$ cat src/rtl/xor_frame_parity_pkg.sv
// Shared definitions for the frame column-parity block: state encoding and a
// saturating-increment helper used by the beat counter.
package xor_frame_parity_pkg;

  // Encoding 2'd3 is unused; the FSM treats it as illegal and recovers to idle.
  typedef enum logic [1:0] {
    S_IDLE = 2'd0,
    S_ACC  = 2'd1,
    S_HOLD = 2'd2
  } state_t;

  localparam int unsigned STATE_W = 2;

  // Increment that sticks at max_val instead of wrapping.
  function automatic logic [31:0] sat_inc(input logic [31:0] value,
                                          input logic [31:0] max_val);
    logic [31:0] result;
    if (value >= max_val) begin
      result = max_val;
    end else begin
      result = value + 32'd1;
    end
    return result;
  endfunction

endpackage

$ cat src/rtl/xor_frame_parity_reduce.sv
// Combinational XOR reduction of a word to one parity bit; reused by later
// parity blocks.
module xor_reduce #(
  parameter int WIDTH = 8
) (
  input  logic [WIDTH-1:0] data,
  output logic             par
);

  always_comb begin
    par = 1'b0;
    for (int i = 0; i < WIDTH; i++) begin
      par = par ^ data[i];
    end
  end

endmodule

$ cat src/rtl/xor_frame_parity.sv
// Accumulates the column parity (bitwise XOR) of a multi-beat frame and
// presents one result per frame with overall parity and a saturating beat count.
module xor_frame_parity
  import xor_frame_parity_pkg::*;
#(
  parameter int WIDTH = 8,
  parameter int CNT_W = 8,
  parameter bit ODD   = 1'b0
) (
  input  logic             clk,
  input  logic             rst,
  // Valid/ready: a transfer happens on a rising edge where valid && ready;
  // valid-side payload is ignored otherwise, and ready never depends on valid.
  input  logic             in_valid,
  output logic             in_ready,
  input  logic [WIDTH-1:0] in_data,
  input  logic             in_last,
  output logic             out_valid,
  input  logic             out_ready,
  output logic [WIDTH-1:0] out_col,
  output logic             out_par,
  output logic [CNT_W-1:0] out_cnt,
  output logic [1:0]       dbg_state
);

  localparam logic [31:0] CNT_MAX = 32'((64'd1 << CNT_W) - 64'd1);

  state_t           state;
  logic [WIDTH-1:0] acc;
  logic [CNT_W-1:0] cnt;
  logic [WIDTH-1:0] acc_next;
  logic [CNT_W-1:0] cnt_next;
  logic             accept;
  logic             col_par;

  assign accept    = in_valid && in_ready;
  assign dbg_state = state;

  // The first beat of a frame loads rather than folds, so no separate clear is needed.
  always_comb begin
    acc_next = acc ^ in_data;
    cnt_next = CNT_W'(sat_inc(32'(cnt), CNT_MAX));
    if (state == S_IDLE) begin
      acc_next = in_data;
      cnt_next = CNT_W'(1);
    end
  end

  always_ff @(posedge clk or posedge rst) begin
    if (rst) begin
      state     <= S_IDLE;
      acc       <= '0;
      cnt       <= '0;
      out_valid <= 1'b0;
      out_col   <= '0;
      out_cnt   <= '0;
      in_ready  <= 1'b1;
    end else begin
      case (state)
        S_IDLE, S_ACC: begin
          if (accept) begin
            acc <= acc_next;
            cnt <= cnt_next;
            if (in_last) begin
              // Result registers capture the value including the final beat.
              state     <= S_HOLD;
              out_col   <= acc_next;
              out_cnt   <= cnt_next;
              out_valid <= 1'b1;
              in_ready  <= 1'b0;
            end else begin
              state <= S_ACC;
            end
          end
        end
        S_HOLD: begin
          if (out_ready) begin
            state     <= S_IDLE;
            out_valid <= 1'b0;
            in_ready  <= 1'b1;
          end
        end
        default: begin
          state     <= S_IDLE;
          out_valid <= 1'b0;
          in_ready  <= 1'b1;
        end
      endcase
    end
  end

  xor_reduce #(
    .WIDTH(WIDTH)
  ) u_reduce (
    .data(out_col),
    .par (col_par)
  );

  assign out_par = col_par ^ ODD;

endmodule

$ cat config.mk
export PLATFORM = asap7
export DESIGN_NAME = xor_frame_parity
export DESIGN_NICKNAME = d
export VERILOG_FILES = /design/src/rtl/xor_frame_parity_pkg.sv /design/src/rtl/xor_frame_parity_reduce.sv /design/src/rtl/xor_frame_parity.sv
export SDC_FILE = /design/constraint.sdc
export NUM_CORES = 1
export LEC_CHECK = 0
export BUFFER_PORTS_ARGS = -buffer_cell BUFx2_ASAP7_75t_R
export CORE_MARGIN = 0.75
export CORE_UTILIZATION = 60
export CORNER = TC
export DETAILED_ROUTE_END_ITERATION = 7
export MAX_ROUTING_LAYER = M5
export PLACE_DENSITY = 0.84
export SLEW_MARGIN = 30
export SYNTH_ARGS = -nofsm -noshare
export SYNTH_HDL_FRONTEND = slang
export SYNTH_HIERARCHICAL = 1
export SYNTH_MINIMUM_KEEP_SIZE = 0
export SYNTH_SLANG_ARGS = --single-unit
$ cat constraint.sdc
# times in ps, capacitances in fF
create_clock -name clk -period 585 [get_ports clk]
set_input_delay 87.75 -clock clk [delete_from_list [all_inputs] [get_ports clk]]
set_output_delay 87.75 -clock clk [all_outputs]
set_load 2 [all_outputs]
# Word level (Yosys, flattened, before mapping)

Index checks and enable logic that the tools add are counted.

Add/sub/neg operators: 1
$lt $le $gt $ge: 1
Equality and inequality tests: 5
Multiplexer cells: 15
Bitwise logic cells: 8
Reduce and logical (&&, ||, !) cells: 7

Operator list:

| operator                                                  | count |
|---|---|
| 2-to-1 mux 8 bit                                          | 3 |
| adder 8 x 1 -> 8 bit (second input constant)              | 1 |
| greater-or-equal comparator 8 bit (second input constant) | 1 |
| bitwise XOR 8 bit                                         | 1 |
| bitwise XOR 1 bit                                         | 7 |
| 2-to-1 mux 1 bit                                          | 6 |
| 2-to-1 mux 2 bit                                          | 3 |
| != test 2 bit (second input constant)                     | 3 |
| AND reduction 3 bit                                       | 2 |
| case mux 1 bit (2 select lines)                           | 2 |
| case mux 2 bit (2 select lines)                           | 1 |
| AND reduction 2 bit                                       | 2 |
| == test 2 x 1 -> 1 bit (second input constant)            | 1 |
| == test 2 bit (second input constant)                     | 1 |
| logical NOT 2 bit                                         | 1 |
| OR reduction 2 bit                                        | 1 |
| logical AND 1 bit                                         | 1 |

Register bits: 36
Bits of input ports: 13
Output and inout bits: 21
Word-level logic and storage cells: 44

# Depth between registers and ports, before layout

Gate-level depths: netlist of the first run.

Depth in word-level cells: 7
Gate-level depth with buffers: 7

# Hierarchy

Netlist of the first run, hierarchy kept.

By module, submodules not included:

| module           | times used | cells an instance | area an instance (µm²) | sequential area each (µm²) |
|---|---|---|---|---|
| xor_frame_parity | 1          | 205               | 28.475                 | 13.647 |
| xor_reduce       | 1          | 7                 | 1.181                  | 0.000 |

# Worst setup path after synthesis of the first run

Ideal clock, no wire load.

Path kind: register -> output
Start point: reg out_col[3]
End point: out out_par
Data arrival time: 163.9 ps
Data required time: 497.2 ps
Setup slack: 333.3 ps
Cell stages (with the launch flop): 5
Path buffers: 0
Path through: DFFASRHQNx1 > INVx1 > XNOR2x2 > XNOR2x1 > XNOR2x1

Word-level cells in the longest chain between the ends: 5

Ends and longest elaborated chain:

| what                            | RTL line                      | RTL |
|---|---|---|
| from (decl)                     | xor_frame_parity.sv:20        | `output logic [WIDTH-1:0] out_col,` |
| from (signal assigned)          | xor_frame_parity.sv:67        | `out_col <= acc_next;` |
| bitwise XOR 1 bit (5 in series) | xor_frame_parity_reduce.sv:13 | `par = par ^ data[i];` |
| to (decl)                       | xor_frame_parity.sv:21        | `output logic out_par,` |

No other way between the ends.

# Worst setup path after layout of the first run

Start point: reg out_col[0]
End point: out out_par

Word-level cells in the longest chain between the ends: 7

Ends and longest elaborated chain:

| what                            | RTL line |
|---|---|
| bitwise XOR 1 bit (7 in series) | xor_frame_parity_reduce.sv:13 |

No other way between the ends.

==> run_results.csv, run 1 <==
group,metric,value,unit
setup_path,setup.worst_path.end_class,"output pin",
synthesis,synth_common_cells,"36 x DFFASRHQNx1, 36 x INVx1, 28 x OA21x2",
die,ios,34,
die,core_area,47.39,µm²
clocking,cts_tree,"built",
die,die_x,8.530,µm
drt,vias,2081,
clocking,h-tree-depth,2,
die,num_rows,25,
synthesis,netlist_area,29.66,µm²
pwr,vdd_drop_max,2.469,mV
final_layout,n_antenna_cell,0,
clocking,clkSinkCount,36,
drt,dr.pass1.iters,3,
setup_path,cp_max_fo,3,
timing,report.final.slew_viol_count,0,
final_layout,final_layout_size_suffix_gt1_frac,0.3165,
clocking,clkTransAtPathRegs,33,ps
synthesis,yosys.area.top_type,"DFFASRHQNx1",
synthesis,yosysTopAreaCellShare,0.4602,
global_route,grt_pass1_wl,861,µm
setup_path,crit_chain,"INVx1 > XNOR2x2 > XNOR2x1 > XNOR2x1 > BUFx2",
drt,drtAntennaViolNets,0,
synthesis,ys_seq_area_frac,0.4602,
die,die_height,8.530,µm
timing,skew,5.860,ps
timing,rsz0062_at_grt,"no",
setup_path,critPathSlowestCell,"DFFASRHQNx1",
drt,drtIter0Drc,15,
die,dieArea,72.76,µm²
synthesis,ys_async_sr_fraction,1.000,
clocking,clkLatencyLatePin,52,ps
placed_design,dp_hpwl,365.2,µm
timing,max_freq,3044,MHz
synthesis,syn_avg_cell_area,0.1399,µm²
synthesis,ys_types,25,
placed_design,port_buffers,33,
clocking,holdBufCountCts,0,
synthesis,postSynthCellCount,212,
drt,wl_per_cell,1.558,µm
final_layout,fillers,245,
timing,period_share,0.5616,
timing,setup_viol,0,
drt,route.detailed.drc,0,
clocking,cts_setup_buffers,0,
pwr,power.density,9903,nW/µm²
drt,avgViaCountPerCell,6.345,
global_route,grt_start_max_net_pins,37,
timing,max_slew_margin,0.5953,
synthesis,synth_warnings,33,
synthesis,ys_top_cells_by_area,"DFFASRHQNx1 46%, OA21x2 9.6%, OAI21x1 7.9%",
clocking,clockBufferDepth,2,
run_status,status,"completed",
final_layout,fin_util,0.7388,
synthesis,synth_seq_cells,36,
clocking,cts_buffers,5,
timing,hold_viol_final,0,
setup_path,worst_path_most_repeated_cell,"XNOR2x1",
global_route,grt_pass1_vias,1947,
run,drv_cap,0,
setup_path,worstPathRequired,497,ps
final_layout,area_delta_synth_final,18.04,%
setup_path,path_class,"register to output pin",
die,start_util,0.6259,
final_layout,nets,291,
timing,setup_tns,0,ps
clocking,cts_resized,0,
setup_path,slowest_delay,60,ps
setup_path,worst_setup_path_start_kind,"register",
global_route,track_usage,0.1251,
setup_path,reg2reg_slack,291,ps
placed_design,place.gp.congestion,0.5792,
global_route,grt_overflow_total,0,
pwr,power,346.7,µW
synthesis,ys.flop_type,"DFFASRHQNx1",
drt,routed_wl,511,µm
clocking,root_buffer,"BUFx2",
setup_path,crit_arrival,241,ps
timing,finalCriticalPeriod,328.6,ps
pwr,p_leak,23.21,nW
timing,worstMarginPinSlew,129.5,ps
min_path,min_path_type,"primary input to register",
[layout make-up]
class                   count  area, µm²  area share
flip-flops and latches     36      13.65      0.3898
multi-input cells         126      13.27      0.3790
repair buffers             36      2.785     0.07955
inverters                  37      1.633     0.04665
tie cells                  36      1.575     0.04498
well taps                  50      1.458     0.04165
clock buffers               7     0.6415     0.01833
[flip-flops by register name, summed over array words and instances, names as in the netlist]
signal,count
out_valid,1
in_ready,1
dbg_state,2
out_cnt,8
cnt,8
out_col,8
acc,8
[layer usage]
layer	global-route usage	up-vias	routed length [µm]
M6	-	0	0
M1	-	804	-
M4	0.02546	24	52
M3	0.1939	134	254
M2	0.2226	1119	184
M5	0.02797	0	19
M7	-	-	0
[metrics by stage]
| stage | hold slack, ps | setup WS, ps | instances | cell area [µm²] |
|---|---|---|---|---|
| 3_5_place_dp | 68.46 | 262.6 | 319 | 34.07 |
| 2_1_floorplan | 68.88 | 333.3 | 247 | 31.19 |
| 6_report | 55.20 | 256.4 | 328 | 35.01 |
| 4_1_cts | 53.95 | 255.9 | 326 | 34.72 |
| 5_1_grt | 52.82 | 246.1 | 328 | 35.01 |
| 3_3_place_gp | 68.29 | 263.3 | 319 | 34.07 |
[kinds of logic after synthesis]
logic type,synth area share
other,0.001475
AOI/OAI and AO/OA,0.2748
xor gates and xnor gates,0.05064
DFF,0.4602
buffers and inverters,0.09095
and+or+nand+nor,0.1219
[worst max-delay path: cells and delay by family, from the launching register on]
kind,cells,cell delay [ps]
XOR/XNOR,3,85
buffers and inverters,2,43
flip-flops,1,60
[path summary, 6_finish.rpt]
| kind | startpoint | endpoint | cells past startpoint |
|---|---|---|---|
| max | out_col[0] | out_par | 5 |
| min | out_ready | dbg_state[1] | 3 |
| max reg2reg | cnt[0] | cnt[3] | 4 |
| min reg2reg | out_cnt[6] | out_cnt[6] | 2 |
| max in group asynchronous | rst | in_ready | 3 |
| min in group asynchronous | rst | out_valid | 3 |
[report_power, final]
group / total, mW / switching, mW / internal [mW]
Clock: 0.0403 / 0.0228 / 0.0175
Combinational: 0.176 / 0.0820 / 0.0938
Sequential: 0.130 / 0.0256 / 0.105
Total: 0.347 / 0.130 / 0.216
[placed cells by master, fill, tap and decap left out, types with 5 or more instances in the layout]
master / n
AO21x1: 16
TIEHIx1: 36
OR3x1: 13
OA21x2: 28
OAI21x1: 20
INVx1: 36
NAND2x1: 8
OA211x2: 5
OR4x1: 7
DFFASRHQNx1: 36
BUFx2: 39
AO32x1: 5
(Power assumes the default switching activity.)
==> run 2, diff against run 1 <==
--- a/config.mk
+++ b/config.mk
@@ -7,11 +7,11 @@
 export LEC_CHECK = 0
 export BUFFER_PORTS_ARGS = -buffer_cell BUFx2_ASAP7_75t_R
 export CORE_MARGIN = 0.75
-export CORE_UTILIZATION = 60
+export CORE_UTILIZATION = 57
 export CORNER = TC
 export DETAILED_ROUTE_END_ITERATION = 7
 export MAX_ROUTING_LAYER = M5
-export PLACE_DENSITY = 0.84
+export PLACE_DENSITY = 0.81
 export SLEW_MARGIN = 30
 export SYNTH_ARGS = -nofsm -noshare
 export SYNTH_HDL_FRONTEND = slang
==> constraint.sdc (replaced) <==
# times in ps, capacitances in fF
create_clock -name clk -period 320 [get_ports clk]
set_input_delay 48 -clock clk [delete_from_list [all_inputs] [get_ports clk]]
set_output_delay 48 -clock clk [all_outputs]
set_load 2 [all_outputs]
==> run 2 against run 1 <==
  * Clock-buffer cell count fell by 1
  * Register-to-register slack lost 240 ps
  * Final cell count up 1.8%
  * Combinational power is 86% higher
  * Critical path type unchanged
  * Largest cell class unchanged
  * Highest routed layer unchanged
==> run_results.csv, run 2 (synthesized netlist as in run 1, its figures left out) <==
group,metric,value,unit
run_status,status,"completed",
global_route,grt_overflow_total,0,
setup_path,slowest_delay,62,ps
timing,skew,5.991,ps
drt,drtIter0Drc,19,
clocking,cts_resized,0,
clocking,cts_buffers,5,
global_route,grt_pass1_vias,2010,
timing,setup_tns,0,ps
clocking,clkLatencyLatePin,54,ps
setup_path,crit_arrival,242,ps
global_route,track_usage,0.1170,
die,dieArea,75.92,µm²
placed_design,dp_hpwl,381.3,µm
timing,worstMarginPinSlew,132.2,ps
clocking,cts_tree,"built",
timing,whs,9.548,ps
min_path,min_path_type,"primary input to register",
run,drv_cap,0,
setup_path,path_class,"register to output pin",
die,die_x,8.713,µm
drt,avgViaCountPerCell,6.389,
global_route,grt_start_max_net_pins,37,
timing,period_share,0.9065,
clocking,h-tree-depth,2,
setup_path,worstPathRequired,272,ps
timing,finalCriticalPeriod,290.1,ps
setup_path,worst_path_most_repeated_cell,"XNOR2x1",
die,ios,34,
clocking,clockBufferDepth,2,
drt,drtAntennaViolNets,0,
timing,fin_ws,29.92,ps
placed_design,dp.cells,326,
clocking,root_buffer,"BUFx2",
final_layout,mostFrequentLayoutCell,"BUFx2",
final_layout,fin_cells,334,
final_layout,n_antenna_cell,0,
final_layout,final_layout_size_suffix_gt1_frac,0.3262,
timing,max_freq,3447,MHz
final_layout,area_delta_synth_final,19.03,%
setup_path,cp_max_fo,3,
clocking,clkSinkCount,36,
placed_design,place_ws,55.47,ps
die,start_util,0.5882,
drt,route.detailed.drc,0,
final_layout,nets,294,
die,num_rows,26,
setup_path,path_delay_family,"XOR/XNOR gates",
placed_design,port_buffers,33,
clocking,holdBufCountCts,0,
setup_path,worst_setup_path_start_kind,"register",
clocking,clkTransAtPathRegs,38,ps
setup_path,critPathSlowestCell,"DFFASRHQNx1",
setup_path,cp.buffers_inverters,2,
timing,max_slew_margin,0.5867,
timing,setup_viol,0,
pwr,power.density,18140,nW/µm²
pwr,vdd_drop_max,3.871,mV
global_route,grt_pass1_wl,876,µm
final_layout,mostFrequentLayoutCells,"38 x BUFx2, 36 x INVx1, 36 x DFFASRHQNx1, 36 x TIEHIx1, 28 x OA21x2",
setup_path,crit_chain,"INVx1 > XNOR2x2 > XNOR2x1 > XNOR2x1 > BUFx2",
setup_path,setup.worst_path.end_class,"output pin",
drt,routed_wl,519,µm
pwr,p_leak,23.43,nW
final_layout,fillers,292,
drt,wl_per_cell,1.554,µm
clocking,cts_setup_buffers,0,
drt,vias,2134,
die,die_height,8.713,µm
timing,report.final.slew_viol_count,0,
drt,dr.pass1.iters,3,
timing,hold_viol_final,0,
die,core_area,50.42,µm²
timing,rsz0062_at_grt,"no",
placed_design,place.gp.congestion,0.5960,
[run 2: cell types whose count changed in the layout (fill, tap and decap cells not counted), sizes merged]
cell	delta
BUF	+2
INV	+2
[run 2: path summary, 6_finish.rpt]
check,slack [ps],from,endpoint,cells past startpoint
hold / removal,10,out_ready,dbg_state[1],3
setup reg to reg,50,cnt[1],out_cnt[4],4
max in group asynchronous,240,rst,in_ready,3
setup / recovery,30,out_col[4],out_par,5
min in group asynchronous,24,rst,dbg_state[1],3
hold reg to reg,66,out_cnt[6],out_cnt[6],2
[run 2: worst register-to-register path, stage delays in order, from the launching register on]
cell         delay [ps]
DFFASRHQNx1          82
OR4x1                71
NOR2x1               45
OA211x2              39
AO21x1               16
[run 2: final cells by class]
class	count	area (µm²)	area share
Clock buffer	6	0.5686	0.01611
Clock inverter	2	0.1604	0.004544
Inverter	37	1.633	0.04626
Multi-Input combinational cell	126	13.27	0.3759
Sequential cell	36	13.65	0.3866
Tap cell	52	1.516	0.04296
Tie cell	36	1.575	0.04461
Timing Repair Buffer	39	2.931	0.08302
[run 2: power by group]
part	switching, mW	internal, mW
Combinational	0.154	0.173
Sequential	0.0423	0.192
Clock	0.0474	0.0318
Total	0.244	0.397
[run 2: routing by layer]
metal  up-vias  routed length [µm]  share of wire  track usage
M5           0                  23          0.044      0.03495
M7           -                   0              0            -
M2        1168                 190           0.37       0.1867
M6           0                   0              0            -
M1         807                   -              -            -
M3         130                 261           0.50       0.1893
M4          29                  43          0.083      0.02738
[run 2: stage by stage]
| stage | area (µm²) | utilization | total power, mW |
|---|---|---|---|
| floorplan | 31.19 | - | 0.5037 |
| global placement | 34.57 | 0.6857 | 0.5628 |
| detailed placement | 34.57 | 0.6857 | 0.5674 |
| CTS | 35.30 | 0.7001 | 0.6433 |
| global route | 35.30 | 0.7001 | 0.6666 |
| finish | 35.30 | 0.7001 | 0.6404 |
==> run 3, diff against run 2 <==
--- a/config.mk
+++ b/config.mk
@@ -10,6 +10,7 @@
 export CORE_UTILIZATION = 57
 export CORNER = TC
 export DETAILED_ROUTE_END_ITERATION = 7
+export GPL_TIMING_DRIVEN = 0
 export MAX_ROUTING_LAYER = M5
 export PLACE_DENSITY = 0.81
 export SLEW_MARGIN = 30
==> run 3 against run 2 <==
  * Design area grew 1.5%
  * Critical path depth is the same
  * Worst hold slack gained 4.6 ps
  * Largest cell class unchanged
==> run_results.csv, run 3 (synthesized netlist as in run 1, its figures left out) <==
group,metric,value,unit
final_layout,fin_cells,339,
final_layout,fillers,290,
clocking,root_buffer,"BUFx2",
setup_path,worstPathRequired,272,ps
setup_path,critPathSlowestCell,"DFFASRHQNx1",
die,start_util,0.5882,
drt,routed_wl,519,µm
setup_path,slowest_delay,60,ps
drt,route.detailed.drc,0,
clocking,cts_resized,0,
timing,hold_viol_final,0,
timing,max_freq,3494,MHz
global_route,track_usage,0.1170,
clocking,clkTransAtPathRegs,32,ps
setup_path,path_class,"register to output pin",
final_layout,fin_util,0.7108,
drt,drtAntennaViolNets,0,
drt,avgViaCountPerCell,6.313,
clocking,clockBufferDepth,2,
placed_design,dp_hpwl,374,µm
setup_path,cp_max_fo,3,
setup_path,worst_setup_path_start_kind,"register",
final_layout,final_cell_area,35.84,µm²
timing,setup_tns,0,ps
timing,max_slew_margin,0.5146,
pwr,power.density,18050,nW/µm²
clocking,holdBufCountCts,0,
clocking,clkLatencyLatePin,51,ps
die,num_rows,26,
timing,fin_ws,33.83,ps
drt,dr.pass1.iters,2,
setup_path,crit_arrival,238,ps
clocking,cts_tree,"built",
run,drv_cap,0,
placed_design,port_buffers,33,
clocking,h-tree-depth,2,
global_route,grt_start_max_net_pins,37,
setup_path,setup.worst_path.end_class,"output pin",
clocking,cts_setup_buffers,0,
pwr,p_leak,24.46,nW
final_layout,nets,300,
placed_design,place.gp.congestion,0.5534,
placed_design,place_area,35.12,µm²
min_path,min_path_type,"primary input to register",
drt,wl_per_cell,1.531,µm
placed_design,place_ws,63.90,ps
timing,period_share,0.8943,
placed_design,dp.cells,332,
pwr,vdd_drop_max,4.463,mV
clocking,cts_buffers,5,
global_route,grt_pass1_wl,885,µm
die,die_x,8.713,µm
drt,drtIter0Drc,18,
final_layout,mostFrequentLayoutCell,"BUFx2",
timing,worstMarginPinSlew,155.3,ps
final_layout,area_delta_synth_final,20.84,%
timing,report.final.slew_viol_count,0,
final_layout,final_layout_size_suffix_gt1_frac,0.3415,
global_route,grt_pass1_vias,1982,
drt,vias,2140,
die,dieArea,75.92,µm²
run_status,status,"completed",
clocking,clkSinkCount,36,
setup_path,crit_chain,"INVx1 > XNOR2x2 > XNOR2x1 > XNOR2x1 > BUFx2",
setup_path,worst_path_most_repeated_cell,"XNOR2x1",
timing,skew,4.421,ps
timing,finalCriticalPeriod,286.2,ps
timing,rsz0062_at_grt,"no",
die,ios,34,
die,die_height,8.713,µm
global_route,grt_overflow_total,0,
final_layout,n_antenna_cell,0,
die,core_area,50.42,µm²
final_layout,mostFrequentLayoutCells,"45 x BUFx2, 36 x DFFASRHQNx1, 36 x TIEHIx1",
timing,setup_viol,0,
run 3: cell count changes in the layout (fill, tap and decap cells not counted):
cell and change:
INVx3 -1, BUFx3 -3, BUFx2 +7, INVx4 -1, BUFx8 +2, INVx2 +1, BUFx10 -1, BUFx6f +2
INVx1 -1
run 3: worst paths after layout:
path / start / to / slack, ps / cells past startpoint
worst max-delay path: out_col[4] / out_par / 34 / 5
worst min-delay path: out_ready / dbg_state[1] / 14 / 3
worst max register to register: cnt[1] / cnt[4] / 58 / 5
worst min register to register: out_cnt[6] / out_cnt[6] / 66 / 2
max in group asynchronous: rst / in_ready / 225 / 2
min in group asynchronous: rst / out_cnt[1] / 27 / 2
run 3: final cells by class:
| cell class | count | area [µm²] | share of cell area |
|---|---|---|---|
| well taps | 52 | 1.516 | 0.04231 |
| repair buffers | 33 | 2.406 | 0.06713 |
| tie cells | 36 | 1.575 | 0.04394 |
| multi-input cells | 126 | 13.27 | 0.3702 |
| plain buffers | 12 | 1.064 | 0.02970 |
| flip-flops and latches | 36 | 13.65 | 0.3808 |
| inverters | 37 | 1.648 | 0.04597 |
| clock buffers | 7 | 0.7144 | 0.01993 |
run 3: power breakdown:
group          total, mW  switching (mW)  internal [mW]
sequential         0.229          0.0371          0.192
clock             0.0778          0.0410         0.0368
combinational      0.340           0.160          0.181
run 3: through the flow:
stage	hold slack [ps]	total power, mW
detailed placement	68.37	0.5746
global route	11.51	0.6737
CTS	13.19	0.6499
floorplan	57.24	0.5037
global placement	68.23	0.5714
finish	14.15	0.6469
run 3: routing by layer:
| metal | routed length (µm) | GRT usage | part of all wire |
|---|---|---|---|
| M4 | 46 | 0.02791 | 0.089 |
| M6 | 0 | - | 0 |
| M3 | 257 | 0.1801 | 0.50 |
| M7 | 0 | - | 0 |
| M2 | 196 | 0.2049 | 0.38 |
| M5 | 19 | 0.02649 | 0.037 |
run 3: critical path: cells and delay by family, from the launching register on:
family / cells / cell delay [ps]
flip-flops: 1 / 60
XOR/XNOR: 3 / 84
buffers and inverters: 2 / 41
